`src/rtl/clock_pkg.sv`:
```
// Shared types, display constants and the 12-hour mapping helper for alarm_clock.
package clock_pkg;

  typedef logic [3:0] bcd_t;

  typedef enum logic [1:0] {SEC, MIN, HOUR} field_e;

  localparam logic [7:0] SEG_EN_TIME  = 8'b0011_1111;
  localparam logic [7:0] SEG_EN_ALARM = 8'b0011_1100;

  localparam logic [7:0] BCD_MAX_MIN_SEC = 8'h59;
  localparam logic [7:0] BCD_MAX_HOUR    = 8'h23;

  // Maps a packed-BCD 24-hour value to {pm, packed-BCD 12-hour value}.
  function automatic logic [8:0] h12_map(input logic [7:0] h_bcd);
    logic [4:0] h;
    logic [4:0] d;
    logic [7:0] d_bcd;
    logic       pm;
    h  = ({1'b0, h_bcd[7:4]} * 5'd10) + {1'b0, h_bcd[3:0]};
    pm = (h >= 5'd12);
    if (h == 5'd0) begin
      d = 5'd12;
    end else if (h > 5'd12) begin
      d = h - 5'd12;
    end else begin
      d = h;
    end
    if (d >= 5'd10) begin
      d_bcd = {4'd1, 4'(d - 5'd10)};
    end else begin
      d_bcd = {4'd0, d[3:0]};
    end
    return {pm, d_bcd};
  endfunction

endpackage

```
`src/rtl/bcd_mod_counter.sv`:
```
// Two-digit BCD counter modulo MOD with carry chaining and stand-alone up/down stepping.
module bcd_mod_counter
  import clock_pkg::*;
#(
  parameter int MOD = 60
) (
  input  logic clk,
  input  logic rst_n,
  input  logic inc,
  input  logic dec,
  input  logic carry_in,
  output bcd_t hi,
  output bcd_t lo,
  output logic carry_out
);

  localparam bcd_t MAX_HI = 4'((MOD - 1) / 10);
  localparam bcd_t MAX_LO = 4'((MOD - 1) % 10);

  logic at_max;
  logic at_zero;
  logic step_up;
  logic step_down;

  assign at_max    = (hi == MAX_HI) && (lo == MAX_LO);
  assign at_zero   = (hi == 4'd0) && (lo == 4'd0);
  // A carry always counts up; a lone button press steps, both buttons together cancel.
  assign step_up   = carry_in | (inc & ~dec);
  assign step_down = ~carry_in & dec & ~inc;
  assign carry_out = carry_in & at_max;

  // Digit register: wraps at MOD-1 going up and at 00 going down.
  always_ff @(posedge clk or negedge rst_n) begin
    if (!rst_n) begin
      hi <= 4'd0;
      lo <= 4'd0;
    end else if (step_up) begin
      if (at_max) begin
        hi <= 4'd0;
        lo <= 4'd0;
      end else if (lo == 4'd9) begin
        hi <= hi + 4'd1;
        lo <= 4'd0;
      end else begin
        lo <= lo + 4'd1;
      end
    end else if (step_down) begin
      if (at_zero) begin
        hi <= MAX_HI;
        lo <= MAX_LO;
      end else if (lo == 4'd0) begin
        hi <= hi - 4'd1;
        lo <= 4'd9;
      end else begin
        lo <= lo - 4'd1;
      end
    end
  end

endmodule

```
`src/rtl/alarm_clock.sv`:
```
// Time-of-day clock with settable time, one daily alarm and 12/24-hour BCD display.
module alarm_clock
  import clock_pkg::*;
#(
  parameter int TICKS_PER_SEC = 500,
  parameter bit H12           = 1'b0,
  parameter int RING_SECS     = 30
) (
  input  logic        clk,
  input  logic        rst_n,
  input  logic [2:0]  sel,
  input  logic        alarm_edit,
  input  logic        alarm_en,
  input  logic        btn_up,
  input  logic        btn_down,
  input  logic        btn_clear,
  output logic [31:0] seg_content,
  output logic [7:0]  seg_dp,
  output logic [7:0]  seg_en,
  output logic        alarm_ring
);

  localparam int             DIV_W     = (TICKS_PER_SEC > 2) ? $clog2(TICKS_PER_SEC) : 1;
  localparam logic [DIV_W-1:0] DIV_LAST = DIV_W'(TICKS_PER_SEC - 1);
  localparam logic [7:0]     RING_LAST = 8'(RING_SECS - 1);

  typedef enum logic {IDLE, RING} ring_state_e;

  logic [DIV_W-1:0] div_cnt;
  logic             sec_pulse;
  logic [2:0]       btn_q;
  logic [2:0]       btn_prev;
  logic             up_edge, down_edge, clear_edge;
  logic             set_mode;
  logic             alarm_sel;
  logic             tick_run;
  field_e           field;
  bcd_t             s_hi, s_lo, m_hi, m_lo, h_hi, h_lo, am_hi, am_lo, ah_hi, ah_lo;
  logic             s_carry, m_carry, h_carry, am_carry, ah_carry;
  logic             unused_carries;
  logic             match, match_q, trigger;
  ring_state_e      state, state_n;
  logic [7:0]       ring_cnt, ring_cnt_n;
  logic             colon;
  logic [7:0]       src_h;
  logic [8:0]       h12_val;
  logic [7:0]       disp_h;
  logic             pm;

  assign sec_pulse = (div_cnt == DIV_LAST);

  // Seconds divider: free-running, never stopped by set mode.
  always_ff @(posedge clk or negedge rst_n) begin
    if (!rst_n) begin
      div_cnt <= '0;
    end else if (sec_pulse) begin
      div_cnt <= '0;
    end else begin
      div_cnt <= div_cnt + 1'b1;
    end
  end

  // Button sample register plus one cycle of history for rising-edge detection.
  always_ff @(posedge clk or negedge rst_n) begin
    if (!rst_n) begin
      btn_q    <= 3'b000;
      btn_prev <= 3'b000;
    end else begin
      btn_q    <= {btn_clear, btn_down, btn_up};
      btn_prev <= btn_q;
    end
  end

  assign up_edge    = btn_q[0] & ~btn_prev[0];
  assign down_edge  = btn_q[1] & ~btn_prev[1];
  assign clear_edge = btn_q[2] & ~btn_prev[2];

  assign set_mode  = (sel != 3'b000) & ~alarm_edit;
  assign alarm_sel = (sel != 3'b000) & alarm_edit;
  assign tick_run  = sec_pulse & ~set_mode;

  // Field decode: the lowest set select bit wins.
  always_comb begin
    field = HOUR;
    if (sel[0]) begin
      field = SEC;
    end else if (sel[1]) begin
      field = MIN;
    end
  end

  bcd_mod_counter #(.MOD(60)) u_sec (
    .clk(clk), .rst_n(rst_n),
    .inc(set_mode & (field == SEC) & up_edge),
    .dec(set_mode & (field == SEC) & down_edge),
    .carry_in(tick_run), .hi(s_hi), .lo(s_lo), .carry_out(s_carry)
  );

  bcd_mod_counter #(.MOD(60)) u_min (
    .clk(clk), .rst_n(rst_n),
    .inc(set_mode & (field == MIN) & up_edge),
    .dec(set_mode & (field == MIN) & down_edge),
    .carry_in(s_carry), .hi(m_hi), .lo(m_lo), .carry_out(m_carry)
  );

  bcd_mod_counter #(.MOD(24)) u_hour (
    .clk(clk), .rst_n(rst_n),
    .inc(set_mode & (field == HOUR) & up_edge),
    .dec(set_mode & (field == HOUR) & down_edge),
    .carry_in(m_carry), .hi(h_hi), .lo(h_lo), .carry_out(h_carry)
  );

  bcd_mod_counter #(.MOD(60)) u_alarm_min (
    .clk(clk), .rst_n(rst_n),
    .inc(alarm_sel & (field == MIN) & up_edge),
    .dec(alarm_sel & (field == MIN) & down_edge),
    .carry_in(1'b0), .hi(am_hi), .lo(am_lo), .carry_out(am_carry)
  );

  bcd_mod_counter #(.MOD(24)) u_alarm_hour (
    .clk(clk), .rst_n(rst_n),
    .inc(alarm_sel & (field == HOUR) & up_edge),
    .dec(alarm_sel & (field == HOUR) & down_edge),
    .carry_in(1'b0), .hi(ah_hi), .lo(ah_lo), .carry_out(ah_carry)
  );

  assign unused_carries = h_carry | am_carry | ah_carry;

  assign match = alarm_en & ~set_mode
               & ({h_hi, h_lo} == {ah_hi, ah_lo})
               & ({m_hi, m_lo} == {am_hi, am_lo})
               & ({s_hi, s_lo} == 8'h00);
  assign trigger = match & ~match_q;

  // Alarm state register; match history makes each match fire once.
  always_ff @(posedge clk or negedge rst_n) begin
    if (!rst_n) begin
      state    <= IDLE;
      ring_cnt <= 8'd0;
      match_q  <= 1'b0;
    end else begin
      state    <= state_n;
      ring_cnt <= ring_cnt_n;
      match_q  <= match;
    end
  end

  // Alarm next state: cancel beats retrigger, which beats the seconds count.
  always_comb begin
    state_n    = state;
    ring_cnt_n = ring_cnt;
    case (state)
      IDLE: begin
        if (trigger) begin
          state_n    = RING;
          ring_cnt_n = 8'd0;
        end
      end
      RING: begin
        if (clear_edge || !alarm_en) begin
          state_n    = IDLE;
          ring_cnt_n = 8'd0;
        end else if (trigger) begin
          ring_cnt_n = 8'd0;
        end else if (sec_pulse) begin
          if (ring_cnt == RING_LAST) begin
            state_n    = IDLE;
            ring_cnt_n = 8'd0;
          end else begin
            ring_cnt_n = ring_cnt + 8'd1;
          end
        end
      end
    endcase
  end

  assign alarm_ring = (state == RING);

  // Colon blink toggles once per running second.
  always_ff @(posedge clk or negedge rst_n) begin
    if (!rst_n) begin
      colon <= 1'b0;
    end else if (tick_run) begin
      colon <= ~colon;
    end
  end

  assign src_h   = alarm_edit ? {ah_hi, ah_lo} : {h_hi, h_lo};
  assign h12_val = h12_map(src_h);
  assign disp_h  = H12 ? h12_val[7:0] : src_h;
  assign pm      = H12 ? h12_val[8] : 1'b0;

  // Display mux between running time and the alarm setting.
  always_comb begin
    seg_content = {8'h00, disp_h, m_hi, m_lo, s_hi, s_lo};
    seg_en      = SEG_EN_TIME;
    if (alarm_edit) begin
      seg_content = {8'h00, disp_h, am_hi, am_lo, 8'h00};
      seg_en      = SEG_EN_ALARM;
    end
    seg_dp = {pm, 2'b00, colon, 1'b0, colon, 1'b0, colon};
    if (sel != 3'b000) begin
      seg_dp = {pm, 7'b0000000};
    end
  end

endmodule

```
`config.mk`:
```
export PLATFORM = asap7
export DESIGN_NAME = alarm_clock
export DESIGN_NICKNAME = d
export VERILOG_FILES = /design/src/rtl/clock_pkg.sv /design/src/rtl/bcd_mod_counter.sv /design/src/rtl/alarm_clock.sv
export SDC_FILE = /design/constraint.sdc
export NUM_CORES = 1
export LEC_CHECK = 0
export BUFFER_PORTS_ARGS = -buffer_cell BUFx2_ASAP7_75t_R
export CORE_AREA = 1 1 20.3 14.7
export CORNER = TC
export DETAILED_ROUTE_END_ITERATION = 12
export DIE_AREA = 0 0 21.3 15.7
export GPL_TIMING_DRIVEN = 0
export PLACE_DENSITY = 0.53
export REMOVE_ABC_BUFFERS = 1
export SYNTH_ARGS = -nofsm -noshare
export SYNTH_HDL_FRONTEND = slang
export SYNTH_SLANG_ARGS = --single-unit
```
`constraint.sdc`:
```
# times in ps, capacitances in fF
create_clock -name clk -period 820 [get_ports clk]
set_clock_uncertainty 20 [all_clocks]
set_input_delay 82 -clock clk [delete_from_list [all_inputs] [get_ports clk]]
set_output_delay 82 -clock clk [all_outputs]
set_load 5 [all_outputs]
```
* Word level (Yosys, flattened, before mapping)
Cells that the tools add are included.
Storage, ports and cells: output and inout port bits 49, word-level logic and storage cells 249, input port bits 10, bits in registers 66
Operators by class: reductions and logical operators 41, bitwise logic cells 65, $add $sub $neg 22, muxes and demuxes 79, equality and inequality tests 25
Operators with widths (number):
- $mux 4 | 60
- $mux 8 | 6
- $and 1x1->1 | 41
- $add 4x1->4 const B | 10
- $logic_not 4->1 | 10
- $sub 4x1->4 const B | 10
- $not 1->1 | 21
- $eq 4x4->1 const B | 5
- $reduce_bool 3->1 | 6
- $eq 4x2->1 const B | 4
- $eq 8x8->1 | 2
- $mux 16 | 1
- $pmux 8 s2 | 1
- $ne 3x2->1 const B | 5
- $reduce_and 3->1 | 5
- $eq 4x3->1 const B | 3
- $logic_and 1x1->1 | 10
- $reduce_bool 2->1 | 5
- $add 9x1->9 const B | 1
- $eq 9x9->1 const B | 1
- $mux 9 | 1
- $add 8x1->8 const B | 1
- $eq 8x5->1 const B | 1
- $logic_not 8->1 | 1
- 13 further kinds | 21

* Depth between registers and ports, before layout
Gate-level depths: netlist of run 1.
word-level depth 11, mapped depth 9, gate-level depth less buffers 7

* Hierarchy
From an unflattened synthesis of run 1, not the netlist that was laid out.
Unflattened totals: cell total of the unflattened synthesis 666, area total of the unflattened synthesis 83.616 µm²
Modules (own cells, without submodules):
- alarm_clock | instances 1, sequential area each 9.856 µm², cells each 230, area each 28.796 µm²
- bcd_mod_counter (u_alarm_hour ...) | instances 2, sequential area each 3.033 µm², cells each 93, area each 11.664 µm²
- bcd_mod_counter (u_alarm_min ...) | instances 2, sequential area each 3.033 µm², cells each 80, area each 10.162 µm²
- bcd_mod_counter (u_sec) | instances 1, sequential area each 3.033 µm², cells each 90, area each 11.168 µm²

* Worst setup path after synthesis of run 1
OpenSTA, ideal clock, no wires.
kind reg-to-reg, from reg div_cnt[5], to reg u_hour.lo[3], setup slack 410.5 ps, arrival 361.5 ps, clock period less this slack 409.5 ps, path buffers 1, stages on the path, launching flop included 9, data required time 772.0 ps, setup time 28.0 ps, cell sequence DFFASRHQNx1 OR4x1 OR5x1 OR4x2 BUFx6f OA21x2 OA211x2 OR3x1 OAI21x1
On the way: longest elaborated chain between the ends 8, elaborated cells on any way between the ends 10, classes of those cells eq/ne: 1; mux: 1; bitwise: 7; reduce/logical: 1
Ends and longest elaborated chain:
- from (decl) | RTL line alarm_clock.sv:29 | logic [DIV_W-1:0] div_cnt;
- from (signal assigned) | RTL line alarm_clock.sv:59 | div_cnt <= div_cnt + 1'b1;
- $eq 9x9->1 * | RTL line alarm_clock.sv:50 | assign sec_pulse = (div_cnt == DIV_LAST);
- $and 1x1->1 * | RTL line alarm_clock.sv:80 | assign tick_run = sec_pulse & ~set_mode;
- $and 1x1->1 * (2 in a row) | RTL line bcd_mod_counter.sv:30 | assign carry_out = carry_in & at_max;
- $not 1->1 | RTL line bcd_mod_counter.sv:29 | assign step_down = ~carry_in & dec & ~inc;
- $and 1x1->1 (2 in a row) | RTL line bcd_mod_counter.sv:29
- $reduce_bool 2->1 (no source line)
- to (signal assigned) | RTL line bcd_mod_counter.sv:45 | lo <= lo + 4'd1;
- to (signal assigned) | RTL line bcd_mod_counter.sv:55 | lo <= lo - 4'd1;
- to (decl) | RTL line bcd_mod_counter.sv:13 | output bcd_t lo,
Every way passes the cells marked *; elsewhere a longest branch is shown, timed or not. A chain may end at the register's enable or synchronous reset.

* Final worst setup path of run 1
from reg div_cnt[5], to reg u_hour.hi[3]
On the way: longest elaborated chain between the ends 9, elaborated cells on any way between the ends 13, classes of those cells eq/ne: 2; mux: 1; bitwise: 7; reduce/logical: 3
Ends and longest elaborated chain:
- $eq 9x9->1 * | RTL line alarm_clock.sv:50
- $and 1x1->1 * | RTL line alarm_clock.sv:80
- $and 1x1->1 * (2 in a row) | RTL line bcd_mod_counter.sv:30
- $not 1->1 | RTL line bcd_mod_counter.sv:29
- $and 1x1->1 (2 in a row) | RTL line bcd_mod_counter.sv:29
- $reduce_bool 2->1 (no source line)
- $reduce_and 3->1 (no source line)
- to (signal assigned) | RTL line bcd_mod_counter.sv:42 | hi <= hi + 4'd1;
- to (signal assigned) | RTL line bcd_mod_counter.sv:52 | hi <= hi - 4'd1;
- to (decl) | RTL line bcd_mod_counter.sv:12 | output bcd_t hi,
Marked as above.

==> metrics.md, run 1 <==
| Metric | Value |
|---|---|
| Status | `finished, final reports clean` |
| # hold bufs at CTS | `3` |
| Leading cell type in the layout, fill and taps excluded | `INVx1` |
| Area contributors post-synth | `DFFASRHQNx1 31%, OA21x2 5.6%, NAND2x1 5.5%` |
| Hold Vio Cnt, Final | `0` |
| Vias in the first global route | `~5.4k` |
| Cell taking the most area after synthesis | `DFFASRHQNx1` |
| Max Cap Violations | `0` |
| Setup TNS | `0 ps` |
| Root Buffer | `BUFx4` |
| # setup viols final | `0` |
| M3 layer usage reported by global route | `0.111` |
| Pwr Density | `4620 nW/um2` |
| Most frequent cells in the layout | `72 x INVx1, 70 x TIEHIx1, 66 x DFFASRHQNx1` |
| Hold Path Class | `input port to async pin` |
| DRC violations left | `0` |
| Largest net degree at the start of global routing | `47` |
| Post-DR vias/cell | `7.64` |
| Skew-Pair Late Insertion Delay | `between 60 and 70 ps` |
| VDD IR-drop max | `1.01 mV` |
| Seq cells post-synth | `66` |
| Synth-to-layout area growth | `8.28%` |
| Total grt overflow | `0` |
| First-pass GRT wire length | `about 3 mm` |
| Ratio of cells with drive above 1 in the final layout | `0.260` |
| RSZ-0062 raised after global routing | `no` |
| Fmax achieved | `1920 MHz` |
| Post-synth top area share | `0.305` |
| Cell Rows | `50` |
| Synth unique cells | `39` |
| Post-synth ARST share | `1.00` |
| DR pass1 iterations | `3` |
| Synthesized area | `82.0 um2` |
| Synth Warn # | `1` |
| Buffers on Ports | `39` |
| Ys flop type | `DFFASRHQNx1` |
| Core box area | `260 um2` |
| CTS tree | `done` |
| Global routing usage on M2 | `0.190` |
| CTS Sinks | `66` |
| Max H-tree Level | `3` |
| Setup Buffers After CTS | `0` |
| Reg2Reg Launch Point | `div_cnt[5]` |
| Period minus WS final | `520 ps` |
| Post-synthesis sequential area ratio | `0.305` |
| Antenna cells | `0` |
| Worst setup path startpoint | `div_cnt[5]` |
| Post-DR wirelength/cell | `2.26 um` |
| CTS Buf Count | `9` |
| DIE WIDTH | `between 20 and 25 um` |
| CP Data Required Time | `846 ps` |
| Mapped Cells | `666` |
| Max Slew Vio Count | `0` |
| Worst-margin pin slew | `about 230 ps` |
| Critical path fanouts, max | `14` |
| Initial Utilization | `0.316` |
| CP startpoint kind | `flip-flop` |
| Syn_area_per_cell | `roughly 0.12 um2` |
| DIE AREA | `334 um2` |
| Initial drt markers | `161` |
| Tot Pwr | `slightly above 400 uW` |
| Nets@finish | `roughly 750` |
| WL final | `1.91 mm` |
| Clk pin slew, worst setup/hold paths | `23 ps` |
| LEAKAGE | `roughly 67 nW` |
| Post-CTS sizing | `0` |
| Max_slew headroom | `0.267` |
| Crit. End Element | `flip-flop` |
| I/O pin total | `59` |
| Busiest grt layer | `M2` |
| Crit path DAT | `545 ps` |
| Final GP Congestion | `0.569` |
| CP Class | `flip-flop to flip-flop` |
| Detailed placer's ending HPWL | `1.40 mm` |
| Crit share post-route | `0.634` |
| M4 GRT Util | `0.0282` |
| Total vias in the final route | `6434` |
| Antenna-violating nets left | `0` |
| Die Height | `15.7 um` |
| GRT Util Overall | `0.0693` |
| Longest Clk Path Bufs | `2` |
[power breakdown]
part	switching (mW)	internal, mW	total (mW)
Sequential	0.0501	0.0999	0.150
Clock	0.0368	0.0310	0.0678
Combinational	0.0969	0.0957	0.193
Total	0.184	0.227	0.411
[worst max-delay path: stages, from the launching register on]
cell,delay (ps)
DFFASRHQNx1,80
OR4x1,44
OR5x1,91
OR4x2,90
OAI21x1,59
AO32x1,67
AOI211x1,24
AOI21x1,17
[synthesized netlist by cell type (4+ instances only)]
cell type and number:
AO22x1 12, DFFASRHQNx1 66, XOR2x2 4, INVx1 72, AND5x1 10, AND2x2 23
AND3x1 32, OR5x1 9, NAND2x1 52, BUFx2 60, OR3x1 28, AO21x1 46
AO221x1 6, BUFx3 5, XNOR2x2 25, OA211x2 16, NOR2x1 32, OAI21x1 21
OAI22x1 4, OR4x1 18, OR2x2 11, AND4x1 22, OA21x2 45, AO32x1 9
AOI21x1 14
[final cells by class]
class / count / area, um2
clock buffers: 12 / 1.34
clock inverters: 4 / 0.306
fillers: 1307 / 171
inverters: 72 / 3.15
multi-input cells: 459 / 48.7
flip-flops and latches: 66 / 25.0
well taps: 100 / 2.92
tie cells: 85 / 3.72
repair buffers: 44 / 3.70
[cells by family after synthesis]
group	share of synthesized area
and+or+nand+nor	0.278
buffers and inverters	0.101
DFF	0.305
xor gates and xnor gates	0.0567
AOI/OAI and AO/OA	0.259
other	0.00107
[registers in the layout (all words and copies together), names as in the netlist]
name             count
alarm_ring           1
btn_prev             3
btn_q                3
colon                1
div_cnt              9
match_q              1
ring_cnt             8
u_alarm_hour.hi      4
u_alarm_hour.lo      4
u_alarm_min.hi       4
u_alarm_min.lo       4
u_hour.hi            4
u_hour.lo            4
u_min.hi             4
u_min.lo             4
u_sec.hi             4
u_sec.lo             4
[stage by stage]
stage	utilization	std cells	setup WS, ps	cell area, um2	hold WS [ps]
floorplan	-	682	356	80.6	30.1
global route	0.342	842	281	88.8	4.52
finish	0.342	842	300	88.8	8.84
CTS	0.342	842	300	88.8	8.42
global placement	0.333	821	247	86.3	32.1
detailed placement	0.335	823	246	87.0	32.2
[layer usage]
metal,wire length [um],vias to the layer above,part of all wire
M1,-,2388,-
M2,909,3605,0.48
M3,778,395,0.41
M4,183,46,0.096
M5,35,0,0.018
M6,0,0,0
M7,0,-,0
[path summary, 6_finish.rpt]
| check | to | slack (ps) | depth (start not counted) |
|---|---|---|---|
| max | u_hour.hi[3] | 300 | 7 |
| min | ring_cnt[4] | 9 | 1 |
| max reg2reg | u_hour.hi[3] | 300 | 7 |
| min reg2reg | btn_prev[2] | 31 | 1 |
| max in group asynchronous | u_min.lo[3] | 684 | 2 |
| min in group clk | btn_q[1] | 12 | 2 |
Power figures use the tool's default switching activity.
==> run 2: changes to the inputs <==
--- a/config.mk
+++ b/config.mk
@@ -11,7 +11,7 @@
 export DETAILED_ROUTE_END_ITERATION = 12
 export DIE_AREA = 0 0 21.3 15.7
 export GPL_TIMING_DRIVEN = 0
-export PLACE_DENSITY = 0.53
+export PLACE_DENSITY = 0.55
 export REMOVE_ABC_BUFFERS = 1
 export SYNTH_ARGS = -nofsm -noshare
 export SYNTH_HDL_FRONTEND = slang
==> constraint.sdc (replaced) <==
# times in ps, capacitances in fF
create_clock -name clk -period 440 [get_ports clk]
set_clock_uncertainty 20 [all_clocks]
set_input_delay 44 -clock clk [delete_from_list [all_inputs] [get_ports clk]]
set_output_delay 44 -clock clk [all_outputs]
set_load 5 [all_outputs]
==> metrics.md, run 2 (synthesis results as in run 1) <==
| Metric | Value |
|---|---|
| CP Class | `input port to flip-flop` |
| Clk pin slew, worst setup/hold paths | `25 ps (about the same)` |
| Antenna cells | `0 (unchanged)` |
| Total vias in the final route | `6636 (+3.1%)` |
| Placed Area | `86.3 um2 (-0.74%)` |
| Cell Rows | `50 (unchanged)` |
| WL M3 | `792 um (+1.8%)` |
| Crit path DAT | `468 ps (-78 ps)` |
| DIE WIDTH | `21.3 um (unchanged)` |
| Die Height | `15.7 um (unchanged)` |
| RSZ-0062 raised after global routing | `no` |
| DIE AREA | `334 um2 (unchanged)` |
| Critical path fanouts, max | `46 (+32)` |
| WL final | `1.95 mm (+2.1%)` |
| Top flop regs | `div_cnt: 9 flops, ring_cnt: 8 flops` |
| Fillers | `1319 (+0.92%)` |
| Placed insts | `821 (-0.24%)` |
| Vias in the first global route | `5484 (+1.3%)` |
| Max Slew Vio Count | `0 (unchanged)` |
| Max_slew headroom | `0.246 (-0.0205)` |
| Max H-tree Level | `3 (unchanged)` |
| CTS Sinks | `66 (unchanged)` |
| Hold Vio Cnt, Final | `0 (unchanged)` |
| Crit. End Element | `flip-flop` |
| Fmax achieved | `2330 MHz` |
| Wire length on M4 | `157 um (-14%)` |
| Ratio of cells with drive above 1 in the final layout | `0.287 (+0.0271)` |
| Detailed placer's ending HPWL | `1.36 mm (-2.6%)` |
| CP startpoint kind | `input port` |
| Skew-Pair Late Insertion Delay | `65 ps (about the same)` |
| VDD IR-drop max | `2.78 mV (+170%)` |
| WL M2 | `949 um (+4.4%)` |
| Biggest register | `div_cnt` |
| CTS Buf Count | `9 (unchanged)` |
| Initial drt markers | `203 (+26%)` |
| DRC violations left | `0 (unchanged)` |
| LEAKAGE | `70.6 nW (+5.7%)` |
| Worst-margin pin slew | `241 ps (+6.57 ps)` |
| Final GP Congestion | `0.575 (+1.1%)` |
| Max Cap Violations | `0 (unchanged)` |
| Register Area | `25.0 um2 (unchanged)` |
| CP Data Required Time | `478 ps (-368 ps)` |
| Period minus WS final | `430 ps` |
| Post-DR vias/cell | `7.66 (+0.28%)` |
| # setup viols final | `0 (unchanged)` |
| Longest Clk Path Bufs | `2 (unchanged)` |
| I/O pin total | `59 (unchanged)` |
| Synth-to-layout area growth | `11.0%` |
| Core Util, Final | `0.351 (+0.00871)` |
| Core box area | `260 um2 (unchanged)` |
| Pwr Density | `8600 nW/um2 (+86%)` |
| Most frequent cells in the layout | `72 x INVx1, 70 x TIEHIx1, 66 x DFFASRHQNx1` |
| Leading cell type in the layout, fill and taps excluded | `INVx1` |
| Antenna-violating nets left | `0 (unchanged)` |
| Largest register FFs | `9 (unchanged)` |
| Initial Utilization | `0.316 (unchanged)` |
| Largest net degree at the start of global routing | `67 (+43%)` |
| CTS tree | `done` |
| Total grt overflow | `0 (unchanged)` |
| Hold Path Class | `input port to flip-flop` |
| First-pass GRT wire length | `2.96 mm (+0.96%)` |
| Design Area, Final | `91.1 um2 (+2.5%)` |
| Tot Pwr | `784 uW (+91%)` |
| DR pass1 iterations | `4 (+1)` |
| Multi-input logic area | `48.8 um2 (+0.33%)` |
| Root Buffer | `BUFx4` |
| Final non-filler cell total | `866 (+2.9%)` |
| Buffers on Ports | `39 (unchanged)` |
| Crit share post-route | `0.977` |
| GRT Util Overall | `0.0697 (+0.000424)` |
| Nets@finish | `771 (+3.2%)` |
| Status | `finished, final reports clean` |
| Post-DR wirelength/cell | `2.25 um (-0.73%)` |
run 2: cell types whose count changed in the layout (fill, tap and decap cells not counted), sizes merged:
cell  change
BUF      +25
INV       -1
run 2: worst max-delay path, cell delays in order:
cell,delay (ps)
BUFx2,88
AOI21x1,76
OR4x2,76
AO31x2,25
AO32x1,54
AO221x1,44
OR3x1,31
run 2: layer usage:
metal	GRT usage	vias to the layer above	share of wire
M1	-	2436	-
M6	0	0	0
M3	0.112	385	0.41
M7	0	-	0
M5	0.0161	0	0.024
M2	0.196	3767	0.49
M4	0.0197	48	0.081
run 2: area by class of cell:
class                      count  area share
inverter                      72      0.0346
tap                          100      0.0320
clock inverter                 3     0.00272
multi-input combinational    459       0.536
tie                           85      0.0408
clock buffer                  13      0.0170
timing repair buffer          68      0.0621
sequential                    66       0.275
run 2: metrics by stage:
stage          setup slack [ps]  hold slack (ps)  setup TNS (ps)
2_1_floorplan             -23.9             2.84           -74.9
3_3_place_gp              -91.9             29.5           -1251
3_5_place_dp              -90.3             29.5           -1200
4_1_cts                    1.35             2.55               0
5_1_grt                    2.55             2.94               0
6_report                   10.3             7.96               0
run 2: repair_timing:
action | in CTS | in global routing
cloned | 0 | 0
gates resized for setup | 2 | 1
hold buffers | 9 | 4
hold endpoints to repair | 3 | 23
endpoints found under the setup margin | 21 | 9
pin swaps | 3 | 0
setup buffers | 11 | 3
run 2: power by group:
part	leakage, nW	total (mW)	switching [mW]	internal (mW)
combinational	56.9	0.378	0.193	0.186
clock	2.21	0.136	0.0692	0.0665
sequential	11.4	0.270	0.0835	0.186
run 2: worst paths after layout:
kind                         startpoint                end  slack (ps)  cells after the start
hold / removal                 alarm_en         alarm_ring           8                      3
hold reg to reg                btn_q[2]        btn_prev[2]          32                      1
setup reg to reg           u_hour.hi[1]        ring_cnt[7]          16                      7
max in group asynchronous         rst_n  u_alarm_min.hi[0]         326                      6
setup / recovery             alarm_edit        u_min.hi[1]          10                      7
min in group asynchronous         rst_n        ring_cnt[3]          17                      5
==> run 3: changes to the inputs <==
--- a/config.mk
+++ b/config.mk
@@ -11,6 +11,7 @@
 export DETAILED_ROUTE_END_ITERATION = 12
 export DIE_AREA = 0 0 21.3 15.7
 export GPL_TIMING_DRIVEN = 0
+export HOLD_SLACK_MARGIN = 15.0
 export PLACE_DENSITY = 0.55
 export REMOVE_ABC_BUFFERS = 1
 export SYNTH_ARGS = -nofsm -noshare
==> metrics.md, run 3 (synthesis results as in run 1) <==
| Metric | Value |
|---|---|
| Fillers | `1326 (+0.53%)` |
| Cell Rows | `50 (unchanged)` |
| DIE AREA | `334 um2 (unchanged)` |
| Longest Clk Path Bufs | `2 (unchanged)` |
| Hold Path Class | `input port to async pin` |
| GRT Util Overall | `0.0699 (+0.000145)` |
| Core box area | `260 um2 (unchanged)` |
| Skew-Pair Late Insertion Delay | `65 ps (about the same)` |
| Initial drt markers | `224 (+10%)` |
| CTS Buf Count | `9 (unchanged)` |
| I/O pin total | `59 (unchanged)` |
| Clk pin slew, worst setup/hold paths | `23 ps (-2 ps)` |
| Hold Vio Cnt, Final | `0 (unchanged)` |
| Pre-CTS setup slack | `-90.3 ps (unchanged)` |
| Nets@finish | `775 (+0.52%)` |
| Critical path's top delay family | `compound AO/OA/AOI/OAI gates` |
| Pwr Density | `8580 nW/um2 (-0.30%)` |
| Top flop regs | `div_cnt: 9 flops, ring_cnt: 8 flops` |
| Placed insts | `821 (unchanged)` |
| WL final | `1.95 mm (about the same)` |
| Ratio of cells with drive above 1 in the final layout | `0.291 (+0.00370)` |
| Worst-margin pin slew | `235 ps (-6.19 ps)` |
| Design Area, Final | `91.4 um2 (+0.32%)` |
| Crit. End Element | `flip-flop` |
| Crit path DAT | `467 ps (about the same)` |
| CP startpoint kind | `input port` |
| Largest register FFs | `9 (unchanged)` |
| Max Slew Vio Count | `0 (unchanged)` |
| Post-DR vias/cell | `7.63 (-0.37%)` |
| CP Class | `input port to flip-flop` |
| First-pass GRT wire length | `2.96 mm (+0.24%)` |
| CP max-delay cell | `BUFx2` |
| Critical path fanouts, max | `46 (unchanged)` |
| CP Cell Sequence | `BUFx2 -> AOI21x1 -> OR4x2 -> AO31x2 -> AO32x1 -> AO221x1 -> OR3x1` |
| DIE WIDTH | `21.3 um (unchanged)` |
| VDD IR-drop max | `2.77 mV (about the same)` |
| Post-DR wirelength/cell | `2.24 um (-0.41%)` |
| Max_slew headroom | `0.266 (+0.0193)` |
| # setup viols final | `0 (unchanged)` |
| CTS Sinks | `66 (unchanged)` |
| CP Data Required Time | `478 ps (about the same)` |
| Total vias in the final route | `6642 (+0.090%)` |
| Placed Area | `86.3 um2 (unchanged)` |
| Status | `finished, final reports clean` |
| Slowest stage delay, CP | `88 ps (about the same)` |
| Crit share post-route | `0.975 (-0.00143)` |
| Buffers on Ports | `39 (unchanged)` |
| Final non-filler cell total | `870 (+0.46%)` |
| Max H-tree Level | `3 (unchanged)` |
| LEAKAGE | `70.8 nW (+0.39%)` |
| Antenna cells | `0 (unchanged)` |
| DR pass1 iterations | `4 (unchanged)` |
| Vias in the first global route | `5503 (+0.35%)` |
| Detailed placer's ending HPWL | `1.36 mm (unchanged)` |
| Root Buffer | `BUFx4` |
| RSZ-0062 raised after global routing | `no` |
| DRC violations left | `0 (unchanged)` |
| Max Cap Violations | `0 (unchanged)` |
| Final GP Congestion | `0.575 (unchanged)` |
| Setup ws final | `10.9 ps (+0.630 ps)` |
| CTS tree | `done` |
| Biggest register | `div_cnt` |
| Setup TNS | `0 ps (unchanged)` |
| Most frequent cells in the layout | `72 x INVx1, 70 x TIEHIx1, 66 x DFFASRHQNx1` |
| Die Height | `15.7 um (unchanged)` |
| Buf/Inv on CP | `1 (unchanged)` |
| Fmax achieved | `2330 MHz (+0.15%)` |
| Period minus WS final | `429 ps (-0.630 ps)` |
| Synth-to-layout area growth | `11.4%` |
| Largest net degree at the start of global routing | `67 (unchanged)` |
| Leading cell type in the layout, fill and taps excluded | `INVx1` |
| Core Util, Final | `0.352 (+0.00112)` |
| Antenna-violating nets left | `0 (unchanged)` |
| Total grt overflow | `0 (unchanged)` |
| Initial Utilization | `0.316 (unchanged)` |
-- run 3: worst paths after layout --
kind | start | end | slack [ps] | cells past startpoint
min in group clk | alarm_en | alarm_ring | 25 | 4
worst max register to register | u_sec.lo[0] | ring_cnt[7] | 15 | 7
worst max-delay path | alarm_edit | u_min.hi[1] | 11 | 7
worst min register to register | btn_q[2] | btn_prev[2] | 32 | 1
max in group asynchronous | rst_n | u_alarm_min.hi[0] | 325 | 6
worst min-delay path | rst_n | ring_cnt[3] | 17 | 5
-- run 3: area by class of cell --
| cell class | count | area, um2 | area share |
|---|---|---|---|
| multi-input combinational | 459 | 48.8 | 0.534 |
| sequential | 66 | 25.0 | 0.274 |
| timing repair buffer | 72 | 5.95 | 0.0651 |
| tie | 85 | 3.72 | 0.0407 |
| inverter | 72 | 3.15 | 0.0345 |
| tap | 100 | 2.92 | 0.0319 |
| clock buffer | 13 | 1.55 | 0.0169 |
| clock inverter | 3 | 0.248 | 0.00271 |
-- run 3: per-stage QoR --
step | hold slack [ps] | total power [mW]
3_3_place_gp | 29.5 | 0.636
5_1_grt | 16.6 | 0.816
6_report | 16.7 | 0.784
2_1_floorplan | 2.84 | 0.565
3_5_place_dp | 29.5 | 0.636
4_1_cts | 19.3 | 0.778
-- run 3: layer usage --
layer / vias up / GRT usage / wire length [um]
M1: 2444 / - / -
M2: 3730 / 0.196 / 951
M3: 416 / 0.112 / 786
M4: 52 / 0.0197 / 161
M5: 0 / 0.0161 / 48
M6: 0 / 0 / 0
M7: - / 0 / 0
-- run 3: worst min-delay path: cells and delay by family --
family,cells,cell delay [ps]
buffers and inverters,5,87
-- run 3: timing repair --
item | in CTS | in global routing
setup buffers | 11 | 3
setup endpoints to repair | 21 | 9
endpoints found under the hold margin | 4 | 23
hold buffers | 13 | 4
resized for setup | 2 | 1
pin swaps | 3 | 0
-- run 3: power by group --
group / internal, mW / switching [mW] / total (mW)
clock: 0.0665 / 0.0694 / 0.136
combinational: 0.186 / 0.192 / 0.378
sequential: 0.186 / 0.0834 / 0.270
total: 0.439 / 0.345 / 0.784
